File: config.mk
export PLATFORM = asap7
export DESIGN_NAME = apb_uart_sequencer
export DESIGN_NICKNAME = d
export VERILOG_FILES = /design/src/rtl/apb_uart_pkg.sv /design/src/rtl/apb_xfer_engine.sv /design/src/rtl/apb_uart_sequencer.sv
export SDC_FILE = /design/constraint.sdc
export NUM_CORES = 1
export LEC_CHECK = 0
export BUFFER_PORTS_ARGS = -buffer_cell BUFx2_ASAP7_75t_R
export CORE_UTILIZATION = 55
export CORNER = TC
export DETAILED_ROUTE_END_ITERATION = 6
export HOLD_SLACK_MARGIN = 12.0
export PLACE_DENSITY = 0.83
export SLEW_MARGIN = 5
export SYNTH_ARGS = -nofsm -noshare
export SYNTH_HDL_FRONTEND = slang
export SYNTH_HIERARCHICAL = 1
export SYNTH_MINIMUM_KEEP_SIZE = 0
export SYNTH_SLANG_ARGS = --single-unit
File: constraint.sdc
# times in ps, capacitances in fF
create_clock -name PCLK -period 390 [get_ports PCLK]
set_input_delay 58.5 -clock PCLK [delete_from_list [all_inputs] [get_ports PCLK]]
set_output_delay 58.5 -clock PCLK [all_outputs]
set_load 2 [all_outputs]
File: src/rtl/apb_uart_pkg.sv
// Shared definitions for the APB UART sequencer: UART register map,
// STAT bit positions and the sequencer state encoding.
package apb_uart_pkg;

  // UART register word addresses (byte address >> 2)
  localparam logic [5:0] A_CTRL    = 6'h00;
  localparam logic [5:0] A_STAT    = 6'h01;
  localparam logic [5:0] A_TXD     = 6'h02;
  localparam logic [5:0] A_RXD     = 6'h03;
  localparam logic [5:0] A_BAUDDIV = 6'h04;
  localparam logic [5:0] A_INTCLR  = 6'h05;

  // STAT register bits
  localparam int STAT_TXFULL  = 0;
  localparam int STAT_RXAVAIL = 1;
  localparam int STAT_TXOVR   = 2;
  localparam int STAT_RXOVR   = 3;

  typedef enum logic [2:0] {
    ST_INIT_BAUD,
    ST_INIT_CTRL,
    ST_POLL,
    ST_RD_RXD,
    ST_CLR_STAT,
    ST_WR_TXD
  } seq_state_e;

endpackage

File: src/rtl/apb_xfer_engine.sv
// Two-phase APB master handshake. A new request is launched whenever the
// bus is idle or the current transfer completes, so back-to-back transfers
// need no idle cycle. Address/data are dropped to zero when the bus idles.
module apb_xfer_engine (
  input  logic        PCLK,
  input  logic        PRESET,
  input  logic        i_req,
  input  logic [5:0]  i_addr,
  input  logic        i_write,
  input  logic [31:0] i_wdata,
  output logic        o_done,
  output logic [31:0] o_rdata,
  output logic        M_PSEL,
  output logic        M_PENABLE,
  output logic        M_PWRITE,
  output logic [5:0]  M_PADDR,
  output logic [31:0] M_PWDATA,
  input  logic [31:0] M_PRDATA,
  input  logic        M_PREADY
);

  logic        r_psel, r_penable, r_pwrite;
  logic [5:0]  r_paddr;
  logic [31:0] r_pwdata;

  assign o_done    = r_psel & r_penable & M_PREADY;
  assign o_rdata   = M_PRDATA;
  assign M_PSEL    = r_psel;
  assign M_PENABLE = r_penable;
  assign M_PWRITE  = r_pwrite;
  assign M_PADDR   = r_paddr;
  assign M_PWDATA  = r_pwdata;

  // setup -> access (held while PREADY low) -> next setup or idle
  always_ff @(posedge PCLK) begin
    if (PRESET) begin
      r_psel    <= 1'b0;
      r_penable <= 1'b0;
      r_pwrite  <= 1'b0;
      r_paddr   <= '0;
      r_pwdata  <= '0;
    end else if (!r_psel || o_done) begin
      if (i_req) begin
        r_psel    <= 1'b1;
        r_penable <= 1'b0;
        r_pwrite  <= i_write;
        r_paddr   <= i_addr;
        r_pwdata  <= i_write ? i_wdata : 32'h0;
      end else begin
        r_psel    <= 1'b0;
        r_penable <= 1'b0;
        r_pwrite  <= 1'b0;
        r_paddr   <= '0;
        r_pwdata  <= '0;
      end
    end else begin
      r_penable <= 1'b1;
    end
  end

endmodule

File: src/rtl/apb_uart_sequencer.sv
// Autonomous APB master for one UART: programs BAUDDIV and CTRL, then loops
// polling STAT and servicing RX drain, overrun clear and TX push. Policy
// lives here; the bus handshake lives in apb_xfer_engine.
module apb_uart_sequencer
  import apb_uart_pkg::*;
#(
  parameter logic [19:0] BAUD_DIV  = 20'd434,
  parameter logic [3:0]  CTRL_INIT = 4'b0011
) (
  input  logic        PCLK,
  input  logic        PRESET,
  output logic        M_PSEL,
  output logic        M_PENABLE,
  output logic        M_PWRITE,
  output logic [5:0]  M_PADDR,
  output logic [31:0] M_PWDATA,
  input  logic [31:0] M_PRDATA,
  input  logic        M_PREADY,
  input  logic [7:0]  tx_data,
  input  logic        tx_valid,
  output logic        tx_ready,
  output logic [7:0]  rx_data,
  output logic        rx_valid,
  input  logic        rx_ready,
  output logic        init_done,
  output logic        rx_ovr,
  output logic        tx_ovr,
  input  logic        err_clr
);

  seq_state_e  r_state, w_next, w_cmd;
  logic [3:0]  r_stat;
  logic        r_rx_full, r_init_done, r_rx_ovr, r_tx_ovr;
  logic [7:0]  r_rx_data;
  logic        w_done, w_write, w_set_rx, w_set_tx;
  logic [5:0]  w_addr;
  logic [31:0] w_wdata, w_rdata;

  // Successor of the transfer now in flight; STAT decision uses the word
  // read in the completing POLL cycle and the holding register at that edge.
  always_comb begin
    w_next = ST_POLL;
    case (r_state)
      ST_INIT_BAUD: w_next = ST_INIT_CTRL;
      ST_POLL: begin
        if (w_rdata[STAT_RXAVAIL] && !r_rx_full)       w_next = ST_RD_RXD;
        else if (|w_rdata[STAT_RXOVR:STAT_TXOVR])      w_next = ST_CLR_STAT;
        else if (tx_valid && !w_rdata[STAT_TXFULL])    w_next = ST_WR_TXD;
        else                                           w_next = ST_POLL;
      end
      default: w_next = ST_POLL;
    endcase
  end

  // Command for the transfer the engine launches next (after reset or on done)
  always_comb begin
    w_cmd   = w_done ? w_next : r_state;
    w_addr  = A_STAT;
    w_write = 1'b0;
    w_wdata = 32'h0;
    case (w_cmd)
      ST_INIT_BAUD: begin w_addr = A_BAUDDIV; w_write = 1'b1; w_wdata = {12'h0, BAUD_DIV}; end
      ST_INIT_CTRL: begin w_addr = A_CTRL;    w_write = 1'b1; w_wdata = {28'h0, CTRL_INIT}; end
      ST_RD_RXD:    begin w_addr = A_RXD; end
      ST_CLR_STAT:  begin
        w_addr = A_STAT; w_write = 1'b1;
        w_wdata = {28'h0, w_rdata[STAT_RXOVR:STAT_TXOVR], 2'b00};
      end
      ST_WR_TXD:    begin w_addr = A_TXD;     w_write = 1'b1; w_wdata = {24'h0, tx_data}; end
      default: ;
    endcase
  end

  // The sequencer always has its next transfer lined up.
  apb_xfer_engine u_xfer (
    .PCLK      (PCLK),
    .PRESET    (PRESET),
    .i_req     (1'b1),
    .i_addr    (w_addr),
    .i_write   (w_write),
    .i_wdata   (w_wdata),
    .o_done    (w_done),
    .o_rdata   (w_rdata),
    .M_PSEL    (M_PSEL),
    .M_PENABLE (M_PENABLE),
    .M_PWRITE  (M_PWRITE),
    .M_PADDR   (M_PADDR),
    .M_PWDATA  (M_PWDATA),
    .M_PRDATA  (M_PRDATA),
    .M_PREADY  (M_PREADY)
  );

  assign w_set_rx = w_done && (r_state == ST_CLR_STAT) && r_stat[STAT_RXOVR];
  assign w_set_tx = w_done && (r_state == ST_CLR_STAT) && r_stat[STAT_TXOVR];

  // Sequencer state, RX holding register and sticky flags (set beats clear)
  always_ff @(posedge PCLK) begin
    if (PRESET) begin
      r_state     <= ST_INIT_BAUD;
      r_stat      <= '0;
      r_rx_full   <= 1'b0;
      r_rx_data   <= '0;
      r_init_done <= 1'b0;
      r_rx_ovr    <= 1'b0;
      r_tx_ovr    <= 1'b0;
    end else begin
      if (w_done) r_state <= w_next;
      if (w_done && r_state == ST_POLL) r_stat <= w_rdata[3:0];
      if (w_done && r_state == ST_INIT_CTRL) r_init_done <= 1'b1;
      if (w_done && r_state == ST_RD_RXD) begin
        r_rx_full <= 1'b1;
        r_rx_data <= w_rdata[7:0];
      end else if (r_rx_full && rx_ready) begin
        r_rx_full <= 1'b0;
      end
      r_rx_ovr <= (r_rx_ovr && !err_clr) || w_set_rx;
      r_tx_ovr <= (r_tx_ovr && !err_clr) || w_set_tx;
    end
  end

  assign tx_ready  = w_done && (r_state == ST_WR_TXD);
  assign rx_valid  = r_rx_full;
  assign rx_data   = r_rx_data;
  assign init_done = r_init_done;
  assign rx_ovr    = r_rx_ovr;
  assign tx_ovr    = r_tx_ovr;

endmodule

# ---- Yosys cells after proc, flatten, opt, wreduce, memory -nomap -nowiden
# Cells that the tools add are included.
dict set report totals {
  word_cells 59
  input_bits 46
  out_inout_bits 54
  reg_bits 60
}
dict set report op_classes {
  n_mux 12
  n_eq_ne 9
  reduce_logical 24
  n_bitwise 2
}
# cell n
set op_table {}
lappend op_table {{$pmux 9 s4} 1}
lappend op_table {{$eq 3x3->1 const B} 4}
lappend op_table {{$logic_and 1x1->1} 12}
lappend op_table {{$mux 3} 4}
lappend op_table {{$pmux 3 s4} 1}
lappend op_table {{$eq 3x2->1 const B} 3}
lappend op_table {{$mux 9} 1}
lappend op_table {{$eq 3x1->1 const B} 2}
lappend op_table {{$logic_not 3->1} 2}
lappend op_table {{$pmux 3 s2} 1}
lappend op_table {{$logic_not 1->1} 4}
lappend op_table {{$mux 1} 4}
lappend op_table {{$reduce_or 4->1} 1}
lappend op_table {{$logic_or 1x1->1} 3}
lappend op_table {{$and 1x1->1} 2}
lappend op_table {{$reduce_bool 2->1} 1}
lappend op_table {{$reduce_or 2->1} 1}

# ---- Longest topological paths before layout
# Gate-level depths: netlist (run 1).
dict set report depth {
  depth_word 11
  depth_mapped 12
  depth_no_buf 9
}

# ---- Hierarchy
# The synthesis (run 1) kept the hierarchy.
# mod seq_area_each_um2 area_each_um2 cells_each n_inst
set by_module_without_submodules {}
lappend by_module_without_submodules {apb_xfer_engine 11.956 35.794 306 1}
lappend by_module_without_submodules {apb_uart_sequencer 4.957 13.895 119 1}

# ---- Worst setup path before layout (run 1)
# OpenSTA, ideal clock, no wires.
dict set report synth_timing {
  path_kind {register to register}
  startpoint {register u_xfer.r_psel (netlist: u_xfer/M_PSEL)}
  endpoint {register u_xfer.r_pwrite (netlist: u_xfer/M_PWRITE)}
  t_required_ps 384.3
  period_less_slack_ps 335.6
  path_stages_with_launch 13
  slack_ps 54.4
  arrival_ps 329.8
  path_buffers 4
  setup_ps 5.7
  path_cell_list {DFFHQNx1 > INVx1 > BUFx4f > AND3x1 > BUFx3 > INVx1 > OR2x2 > AO32x1 > BUFx6f > AND2x4 > BUFx2 > AND2x2 > AO21x2}
}
dict set report synth_via {
  elab_chain_len 6
  word_cells_on_any_way 11
  cone_classes {eq/ne (3); mux (2); bitwise (2); reduce/logical (4)}
}
# element line
set synth_lines {}
lappend synth_lines {{start, declared} apb_xfer_engine.sv:22} ;# logic r_psel, r_penable, r_pwrite;
lappend synth_lines {{start signal, assigned} apb_xfer_engine.sv:37} ;# r_psel <= 1'b0;
lappend synth_lines {{start signal, assigned} apb_xfer_engine.sv:44} ;# r_psel <= 1'b1;
lappend synth_lines {{start signal, assigned} apb_xfer_engine.sv:50} ;# r_psel <= 1'b0;
lappend synth_lines {{$and 1x1->1 * (2 in a row)} apb_xfer_engine.sv:26} ;# assign o_done = r_psel & r_penable & M_PREADY;
lappend synth_lines {{net w_done} apb_uart_sequencer.sv:35} ;# logic w_done, w_write, w_set_rx, w_set_tx;
lappend synth_lines {{$mux 3 *} n/a}
lappend synth_lines {{$eq 3x3->1 (tied with other cells)} apb_uart_sequencer.sv:61} ;# case (w_cmd)
lappend synth_lines {{$reduce_or 4->1 (no line) *} n/a}
lappend synth_lines {{$mux 1 *} apb_uart_sequencer.sv:61}
lappend synth_lines {{net w_write} apb_uart_sequencer.sv:35}
lappend synth_lines {{end signal, assigned} apb_xfer_engine.sv:46} ;# r_pwrite <= i_write;
lappend synth_lines {{end, declared} apb_xfer_engine.sv:22}
# Mark *: on every way through the listed nets, which the timed path passes. The rest lies on a longest branch.
# A chain may end at the register's enable or synchronous reset.

# ---- Final worst setup path (run 1)
dict set report layout_timing {
  startpoint {register u_xfer.r_penable (netlist: u_xfer/M_PENABLE)}
  endpoint {output tx_ready}
}
dict set report layout_via {
  elab_chain_len 3
}
# element line
set layout_lines {}
lappend layout_lines {{start, declared} apb_xfer_engine.sv:22}
lappend layout_lines {{start signal, assigned} apb_xfer_engine.sv:38} ;# r_penable <= 1'b0;
lappend layout_lines {{start signal, assigned} apb_xfer_engine.sv:45} ;# r_penable <= 1'b0;
lappend layout_lines {{start signal, assigned} apb_xfer_engine.sv:51} ;# r_penable <= 1'b0;
lappend layout_lines {{$and 1x1->1 (2 in a row)} apb_xfer_engine.sv:26}
lappend layout_lines {{net w_done} apb_uart_sequencer.sv:35}
lappend layout_lines {{$logic_and 1x1->1} apb_uart_sequencer.sv:121} ;# assign tx_ready = w_done && (r_state == ST_WR_TXD);
lappend layout_lines {{end, declared} apb_uart_sequencer.sv:21} ;# output logic tx_ready,
# The timed path passes the listed nets, and every way through them passes these cells.

==> impl_results.md, run 1 <==
* Net Sw Frac at 28.04%
* Avg WL per Cell at 1.550 microns
* Setup violators final at 0
* Die extent in y at 11.34 microns
* Fin Clk Skew at 5.972 ps
* First DRT Iteration DRCs at 106
* Starting Density at 56.22%
* Worst Hold End: rx_valid$_SDFFE_PP0P_
* Vias in the first global route at 3,394
* Comb power frac at 14.7%
* Total track usage at 8.466%
* Residual DRC count at 0
* PD cells at 6759 nW/um^2
* M2 wire length at 300 microns
* Reg2reg setup slack at 60 ps
* Grt ovf at 0
* Actual slew at the worst max-slew pin at 136.9 ps
* Crit Path Category: reg2out
* TritonCTS buffer count at 9
* Antenna diodes at 0
* RSZ-0062 raised after global routing: no
* FF-to-FF Start: u_xfer/M_PENABLE$_SDFF_PP0_
* DIE AREA at 128.5 sq um
* Int Pwr at 261.5 uW
* TNS Setup at 0 ps
* Post CTS Setup Buffer Count at 0
* Fin crit period at 336.7 ps
* Slew Limit Fails at 0
* Filler cells at 469
* Worst slew margin at 57.23%
* Syn-to-layout area delta at 12.17%
* Max Clock Freq at 2970 MHz
* Dpl cell area at 52.25 sq um
* Nets at 526
* Deepest clock path buffer count at 2
* Switching power at 101.9 uW
* Worst setup SP type: register
* Worst-case reg-to-reg path depth at 9
* Via count at 3,476
* Root Driver: BUFx2
* Hold Vio Cnt, Final at 0
* Drt pass-1 iters at 4
* First-pass GRT wire length at 1.429 mm
* Row cnt at 34
* Post-cts gate resize count at 0
* Cell Area, Synth at 47.94 sq um
* Routed WL at 857 microns
* Port Buffer Count at 75
* Crit path max fanout at 7
* Share of cells above drive strength 1 at 43.09%
* Reg-to-Reg End: u_xfer/M_PWDATA[6]$_SDFFE_PP0P_
* Final GP Congestion at 0.5134
* Crit. End Element: output port
* TritonCTS clock tree: done
* Worst EP required at 332 ps
* Finished Cell Area at 53.77 sq um
* P_leak at 0.05165 uW
* Synth Instances at 401
* Core region area at 85.26 sq um
* Status: complete, no violations
* Worst Setup SP: u_xfer/M_PENABLE$_SDFF_PP0_
* Pin count of the biggest net entering global routing at 41
* Worst-path clk slew at 31 ps
* Wire length on M4 at 100 microns
* Syn Area/Cell at 0.1195 sq um
* Sequential power share at 51.3%
* Sink Count at 58
* Detail Route Antenna Nets at 0
* Clock Latency Late Sink at 62 ps
* M3 WL post-DR at 418 microns
* Dpl hpwl at 560.8 microns
* Die width at 11.34 microns
* Cts hold-fix bufs at 0
* Final period utilization at 86.34%
* Yosys Warn Count at 33
* # IOs at 100
* Worst Hold Launch: rx_ready
* Hold Path Depth at 3
* Htree depth at 3
* Worst VDD drop at 2040 uV
* Clk pwr share at 34.0%
* CP Data Arrival Time at 278 ps
* Type of the most critical hold path: in2reg
* Vias per cell at 6.286
* Max cap viols at 0
[final cells by class]
class / count / area (sq um) / share of cell area, %
clock buffer: 13 / 1.298 / 2.413
clock inverter: 3 / 0.2187 / 0.4067
inverter: 64 / 2.901 / 5.396
multi-input combinational: 233 / 23.07 / 42.90
sequential: 58 / 16.91 / 31.45
tap: 68 / 1.983 / 3.688
tie: 34 / 1.487 / 2.766
timing repair buffer: 80 / 5.905 / 10.98
[per-layer routing]
layer / part of all wire, % / up-vias / track usage (%)
M2: 35 / 1778 / 17.38
M4: 12 / 41 / 4.208
M7: 0 / - / 0
M5: 4.3 / 0 / 3.031
M3: 49 / 216 / 16.86
M1: - / 1441 / -
M6: 0 / 0 / 0
[flip-flops by register name, indices dropped and copies added, names as in the netlist]
register	count
init_done	1
rx_data	8
u_xfer/M_PENABLE	1
rx_valid	1
u_xfer/M_PADDR	6
u_xfer/M_PSEL	1
tx_ovr	1
rx_ovr	1
r_stat	2
u_xfer/M_PWRITE	1
u_xfer/M_PWDATA	32
r_state	3
[critical path, stage by stage (launching register included)]
cell and delay (ps):
DFFHQNx1 66, INVx3 15, AND3x1 48, AND2x2 37, AND3x1 27, BUFx2 22
[how the worst max path moves through the flow]
stage	to	slack, ps	cells after the start
finish	tx_ready	53	5
global route	tx_ready	42	5
CTS	tx_ready	54	5
global placement	u_xfer/M_PWDATA[6]$_SDFFE_PP0P_	62	9
detailed placement	u_xfer/M_PWDATA[6]$_SDFFE_PP0P_	60	9
floorplan	u_xfer/M_PWRITE$_SDFFE_PP0P_	54	12
[cell usage in the layout, fill, tap and decap left out, drive strengths merged]
cell,count
OAI22,2
TIELO,26
AOI221,1
OR3,4
DFFHQN,58
OA211,50
NOR2,46
AO32,2
OR4,1
BUF,93
NAND2,12
TIEHI,8
AOI21,1
INV,67
AND2,13
OR2,2
AO221,1
AND3,46
AO21,45
OA21,7
[through the flow]
step                      total power [uW]  util, %  setup slack [ps]  instances  hold slack [ps]
after floorplan                      243.0        -             54.45        433            55.66
after global placement               247.3    61.29             61.99        537            68.29
after detailed placement             247.6    61.29             60.35        537            67.90
after CTS                            364.4    63.06             53.64        553            17.72
after global routing                 372.7    63.06             42.40        553            13.29
final                                363.5    63.06             53.27        553            17.96
[power by group through the flow]
stage | Sequential, uW | Combinational (uW) | Clock, uW
3_5_place_dp | 194 | 53.4 | 0
5_1_grt | 187 | 56.4 | 129
2_1_floorplan | 194 | 49.1 | 0
4_1_cts | 187 | 53.5 | 124
6_report | 187 | 53.4 | 123
3_3_place_gp | 194 | 53.0 | 0
No activity file was read; power rests on OpenSTA's default activity.
==> run 2, diff against run 1 <==
Settings changed: BUFFER_PORTS_ARGS -buffer_cell BUFx2_ASAP7_75t_R to -buffer_cell BUFx4_ASAP7_75t_R, CORE_UTILIZATION 55 to 40, PLACE_DENSITY 0.83 to unset.
==> run 2 against run 1 <==
Non-clock buffer count fell by 1. Final cell count rose by 1.8%. Sequential power barely moved. Total power rose by 5.4%. Largest power group unchanged. Hold slack improved by 11 ps. Wire length rose by 7.9%. First-iteration DRC count rose by 35%.
==> impl_results.md, run 2 (synthesis gave the netlist of run 1 again) <==
* Status: complete, no violations
* Routed WL at 925 microns
* Deepest clock path buffer count at 2
* Htree depth at 3
* # IOs at 100
* Final Core Density at 47.90%
* Dpl cell area at 54.76 sq um
* Root Driver: BUFx4
* Port Buffer Count at 75
* Type of the most critical hold path: in2reg
* First-pass GRT wire length at 1.504 mm
* Antenna diodes at 0
* Drt pass-1 iters at 2
* Max Clock Freq at 2985 MHz
* Cts hold-fix bufs at 0
* Sink Count at 58
* Row cnt at 40
* Setup violators final at 0
* Detail Route Antenna Nets at 0
* Crit Path Category: reg2out
* Actual slew at the worst max-slew pin at 140.1 ps
* Starting Density at 40.69%
* Clock Latency Late Sink at 60 ps
* Share of cells above drive strength 1 at 42.86%
* PD cells at 6787 nW/um^2
* Die extent in y at 12.95 microns
* Residual DRC count at 0
* Avg WL per Cell at 1.643 microns
* Final period utilization at 85.90%
* Dpl hpwl at 588.1 microns
* DIE AREA at 167.6 sq um
* RSZ-0062 raised after global routing: no
* Via count at 3,473
* Post CTS Setup Buffer Count at 0
* Total track usage at 6.933%
* Commonest non-fill, non-tap cell in the layout: BUFx4
* Slew Limit Fails at 0
* Placed cell count at 548
* Vias per cell at 6.169
* Final GP Congestion at 0.5144
* Crit path max fanout at 7
* Worst Setup SP: u_xfer/M_PENABLE$_SDFF_PP0_
* Fin Clk Skew at 3.492 ps
* Max cap viols at 0
* TritonCTS buffer count at 9
* TNS Setup at 0 ps
* Vias in the first global route at 3,366
* Most frequent cells in the layout: BUFx4, INVx1, DFFHQNx1, OA211x2
* Worst setup SP type: register
* Syn-to-layout area delta at 17.70%
* P_leak at 0.05762 uW
* Core region area at 117.8 sq um
* Die width at 12.95 microns
* First DRT Iteration DRCs at 143
* Worst Hold Launch: err_clr
* Nets at 525
* Worst slack at placement at 55.33 ps
* Worst EP required at 332 ps
* Worst-path clk slew at 20 ps
* CP Data Arrival Time at 277 ps
* Fin crit period at 335.0 ps
* Final setup margin at 54.99 ps
* Finished Cell Area at 56.42 sq um
* Grt ovf at 0
* TritonCTS clock tree: done
* Crit. End Element: output port
* FF-to-FF Start: u_xfer/M_PENABLE$_SDFF_PP0_
* Max reg flops at 32
* Non-filler cells, final at 563
* Pin count of the biggest net entering global routing at 41
* Hold Vio Cnt, Final at 0
* Worst VDD drop at 3011 uV
* Post-cts gate resize count at 0
* Worst slew margin at 56.23%
## run 2: changes by cell type in the layout (fill, tap and decap cells not counted)
cell / delta
BUFx3: -2
BUFx2: -82
BUFx4f: -1
INVx3: -2
BUFx4: +84
BUFx6f: +1
## run 2: area by class of cell
type	count	area, sq um
inverters	64	2.901
multi-input cells	233	23.07
flip-flops and latches	58	16.91
clock inverters	1	0.07290
clock buffers	14	1.589
well taps	80	2.333
fillers	675	61.38
repair buffers	79	8.063
tie cells	34	1.487
## run 2: final timing paths
| check | to | slack [ps] | cells past startpoint |
|---|---|---|---|
| worst max register to register | u_xfer/M_PWDATA[6]$_SDFFE_PP0P_ | 61 | 9 |
| worst max-delay path | tx_ready | 55 | 5 |
| worst min-delay path | tx_ovr$_SDFF_PP0_ | 29 | 3 |
| worst min register to register | init_done$_SDFFE_PP0P_ | 69 | 2 |
## run 2: layer usage
| metal | track usage [%] | up-vias | wire length (microns) |
|---|---|---|---|
| M3 | 13.57 | 165 | 429 |
| M2 | 14.30 | 1832 | 369 |
| M5 | 2.200 | 0 | 28 |
| M4 | 3.996 | 38 | 96 |
| M6 | 0 | 0 | 0 |
| M1 | - | 1438 | - |
| M7 | 0 | - | 0 |
## run 2: power breakdown
group	leakage, uW	internal [uW]	total, uW	switching [uW]
combinational	0.0427	28.4	59.5	31.1
clock	0.00204	73.3	136	62.7
sequential	0.0129	183	187	4.31
## run 2: metrics by stage
| step | hold WS [ps] | total power [uW] |
|---|---|---|
| finish | 29.40 | 382.9 |
| global route | 25.13 | 394.9 |
| CTS | 27.61 | 386.1 |
| detailed placement | 68.73 | 254.2 |
| global placement | 68.40 | 254.1 |
| floorplan | 55.66 | 243.0 |
## run 2: worst max-delay path, stage by stage, from the launching register on
cell and delay, ps:
DFFHQNx1 62, INVx3 14, AND3x1 49, AND2x2 37
AND3x1 27, BUFx4 26
==> run 3, diff against run 2 <==
Settings changed: BUFFER_PORTS_ARGS -buffer_cell BUFx4_ASAP7_75t_R to -buffer_cell BUFx2_ASAP7_75t_R.
==> run 3 against run 2 <==
Flip-flop and latch count unchanged. Design area is 3.5% lower. Largest power group unchanged. Sequential power barely moved. Final cell count increased by 0.36%.
==> impl_results.md, run 3 (synthesis gave the netlist of run 1 again) <==
* Sink Count at 58
* Deepest clock path buffer count at 2
* Die width at 12.95 microns
* Sequential power share at 48.0%
* Max cap viols at 0
* Finished Cell Area at 54.47 sq um
* Reg2reg setup slack at 62 ps
* Comb power frac at 13.8%
* Type of the most critical hold path: in2reg
* # IOs at 100
* Clock Latency Late Sink at 60 ps
* Core region area at 117.8 sq um
* Worst slew margin at 56.10%
* Die extent in y at 12.95 microns
* Wire length on M4 at 99 microns
* Filler cells at 668
* Share of cells above drive strength 1 at 43.09%
* RSZ-0062 raised after global routing: no
* Dpl cell area at 52.60 sq um
* First-pass GRT wire length at 1.504 mm
* Row cnt at 40
* Drt pass-1 iters at 4
* Vias per cell at 6.092
* Antenna diodes at 0
* Root Driver: BUFx4
* Hold WS at 23.09 ps
* Routed WL at 932 microns
* Crit Path Category: reg2out
* TritonCTS buffer count at 9
* Max reg flops at 32
* Dpl hpwl at 592.2 microns
* Cts hold-fix bufs at 0
* Setup violators final at 0
* Reg-to-Reg End: u_xfer/M_PWDATA[6]$_SDFFE_PP0P_
* Switching power at 98.75 uW
* First DRT Iteration DRCs at 73
* Clk pwr share at 38.1%
* Grt ovf at 0
* Max Clock Freq at 3035 MHz
* Post CTS Setup Buffer Count at 0
* Worst VDD drop at 3474 uV
* Critical path's slowest cell: DFFHQNx1
* M3 WL post-DR at 424 microns
* Actual slew at the worst max-slew pin at 140.5 ps
* CP Depth at 5
* Worst EP required at 332 ps
* P_leak at 0.05226 uW
* Commonest non-fill, non-tap cell in the layout: BUFx2
* DIE AREA at 167.6 sq um
* Detail Route Antenna Nets at 0
* Residual DRC count at 0
* CP top delay family: simple AND/OR/NAND/NOR gates
* CP Capture Point: tx_ready
* Hold Vio Cnt, Final at 0
* Starting Density at 40.69%
* Worst-path clk slew at 20 ps
* Port Buffer Count at 75
* Status: complete, no violations
* Worst-case reg-to-reg path depth at 9
* Nets at 526
* Crit. End Element: output port
* Fin crit period at 329.5 ps
* Fin Clk Skew at 3.451 ps
* Vias in the first global route at 3,249
* Worst Setup SP: u_xfer/M_PENABLE$_SDFF_PP0_
* Crit path top cell by count: AND3x1
* Final Core Density at 46.24%
* CP cell instances: INVx3 > AND3x1 > AND2x2 > AND3x1 > BUFx2
* Pwr Total at 389.9 uW
* Final period utilization at 84.48%
* Critical Path Max Stage Delay at 62 ps
* Post-cts gate resize count at 0
* Net Sw Frac at 25.33%
* Via count at 3,442
* Slew Limit Fails at 0
* Crit path buf inv count at 2
* CP Data Arrival Time at 271 ps
* TNS Setup at 0 ps
* PD cells at 7158 nW/um^2
* Most frequent cells in the layout: BUFx2, INVx1, DFFHQNx1, OA211x2
* Syn-to-layout area delta at 13.63%
* Avg WL per Cell at 1.650 microns
* FF-to-FF Start: u_xfer/M_PENABLE$_SDFF_PP0_
* Htree depth at 3
* Pin count of the biggest net entering global routing at 41
* TritonCTS clock tree: done
* Top routing layer in use: M5
* Int Pwr at 291.1 uW
* M2 wire length at 372 microns
* Total track usage at 6.910%
* Worst setup SP type: register
* Final GP Congestion at 0.5070
* Crit path max fanout at 7
## run 3: cell types whose count changed in the layout (fill, tap and decap cells not counted)
cell	delta
BUFx2	+76
INVx3	-1
BUFx10	+1
BUFx6f	-1
BUFx3	+2
BUFx4	-75
## run 3: cell type report
class                      instances  area, sq um  area share, %
clock buffer                      16        1.866          3.426
multi-input combinational        233        23.07          42.34
inverter                          64        2.901          5.327
timing repair buffer              80        5.905          10.84
sequential                        58        16.91          31.05
tap                               80        2.333          4.283
tie                               34        1.487          2.730
## run 3: power groups by stage
stage	Sequential (uW)	Combinational [uW]	Clock, uW
2_1_floorplan	194	49.1	0
3_3_place_gp	194	54.1	0
3_5_place_dp	194	54.1	0
4_1_cts	187	54.2	151
5_1_grt	188	57.0	157
6_report	187	53.8	149
## run 3: worst min path at each step
| stage | start | end | slack, ps | cells past startpoint |
|---|---|---|---|---|
| finish | rx_ready | rx_valid$_SDFFE_PP0P_ | 23 | 3 |
| global route | rx_ready | rx_valid$_SDFFE_PP0P_ | 17 | 3 |
| CTS | rx_ready | rx_valid$_SDFFE_PP0P_ | 21 | 3 |
| detailed placement | init_done$_SDFFE_PP0P_ | init_done$_SDFFE_PP0P_ | 69 | 2 |
| global placement | init_done$_SDFFE_PP0P_ | init_done$_SDFFE_PP0P_ | 69 | 2 |
| floorplan | PRESET | r_state[1]$_SDFF_PP0_ | 56 | 1 |
## run 3: metrics by stage
stage | cells | setup WS (ps)
2_1_floorplan | 433 | 54.45
3_3_place_gp | 549 | 58.01
3_5_place_dp | 549 | 59.08
4_1_cts | 565 | 59.14
5_1_grt | 565 | 49.67
6_report | 565 | 60.53
## run 3: worst reg2reg max path, stage delays in order (launching register included)
cell      delay, ps
DFFHQNx1         62
INVx3            14
AND3x1           48
INVx1            29
OR2x2            28
AO32x1           40
AND2x4           28
OA211x2          36
AND3x1           16
AO21x2           23
## run 3: routing by layer
| metal | vias to the layer above | GRT usage, % |
|---|---|---|
| M1 | 1441 | - |
| M2 | 1791 | 14.89 |
| M3 | 165 | 12.91 |
| M4 | 45 | 3.805 |
| M5 | 0 | 2.472 |
| M6 | 0 | 0 |
| M7 | - | 0 |
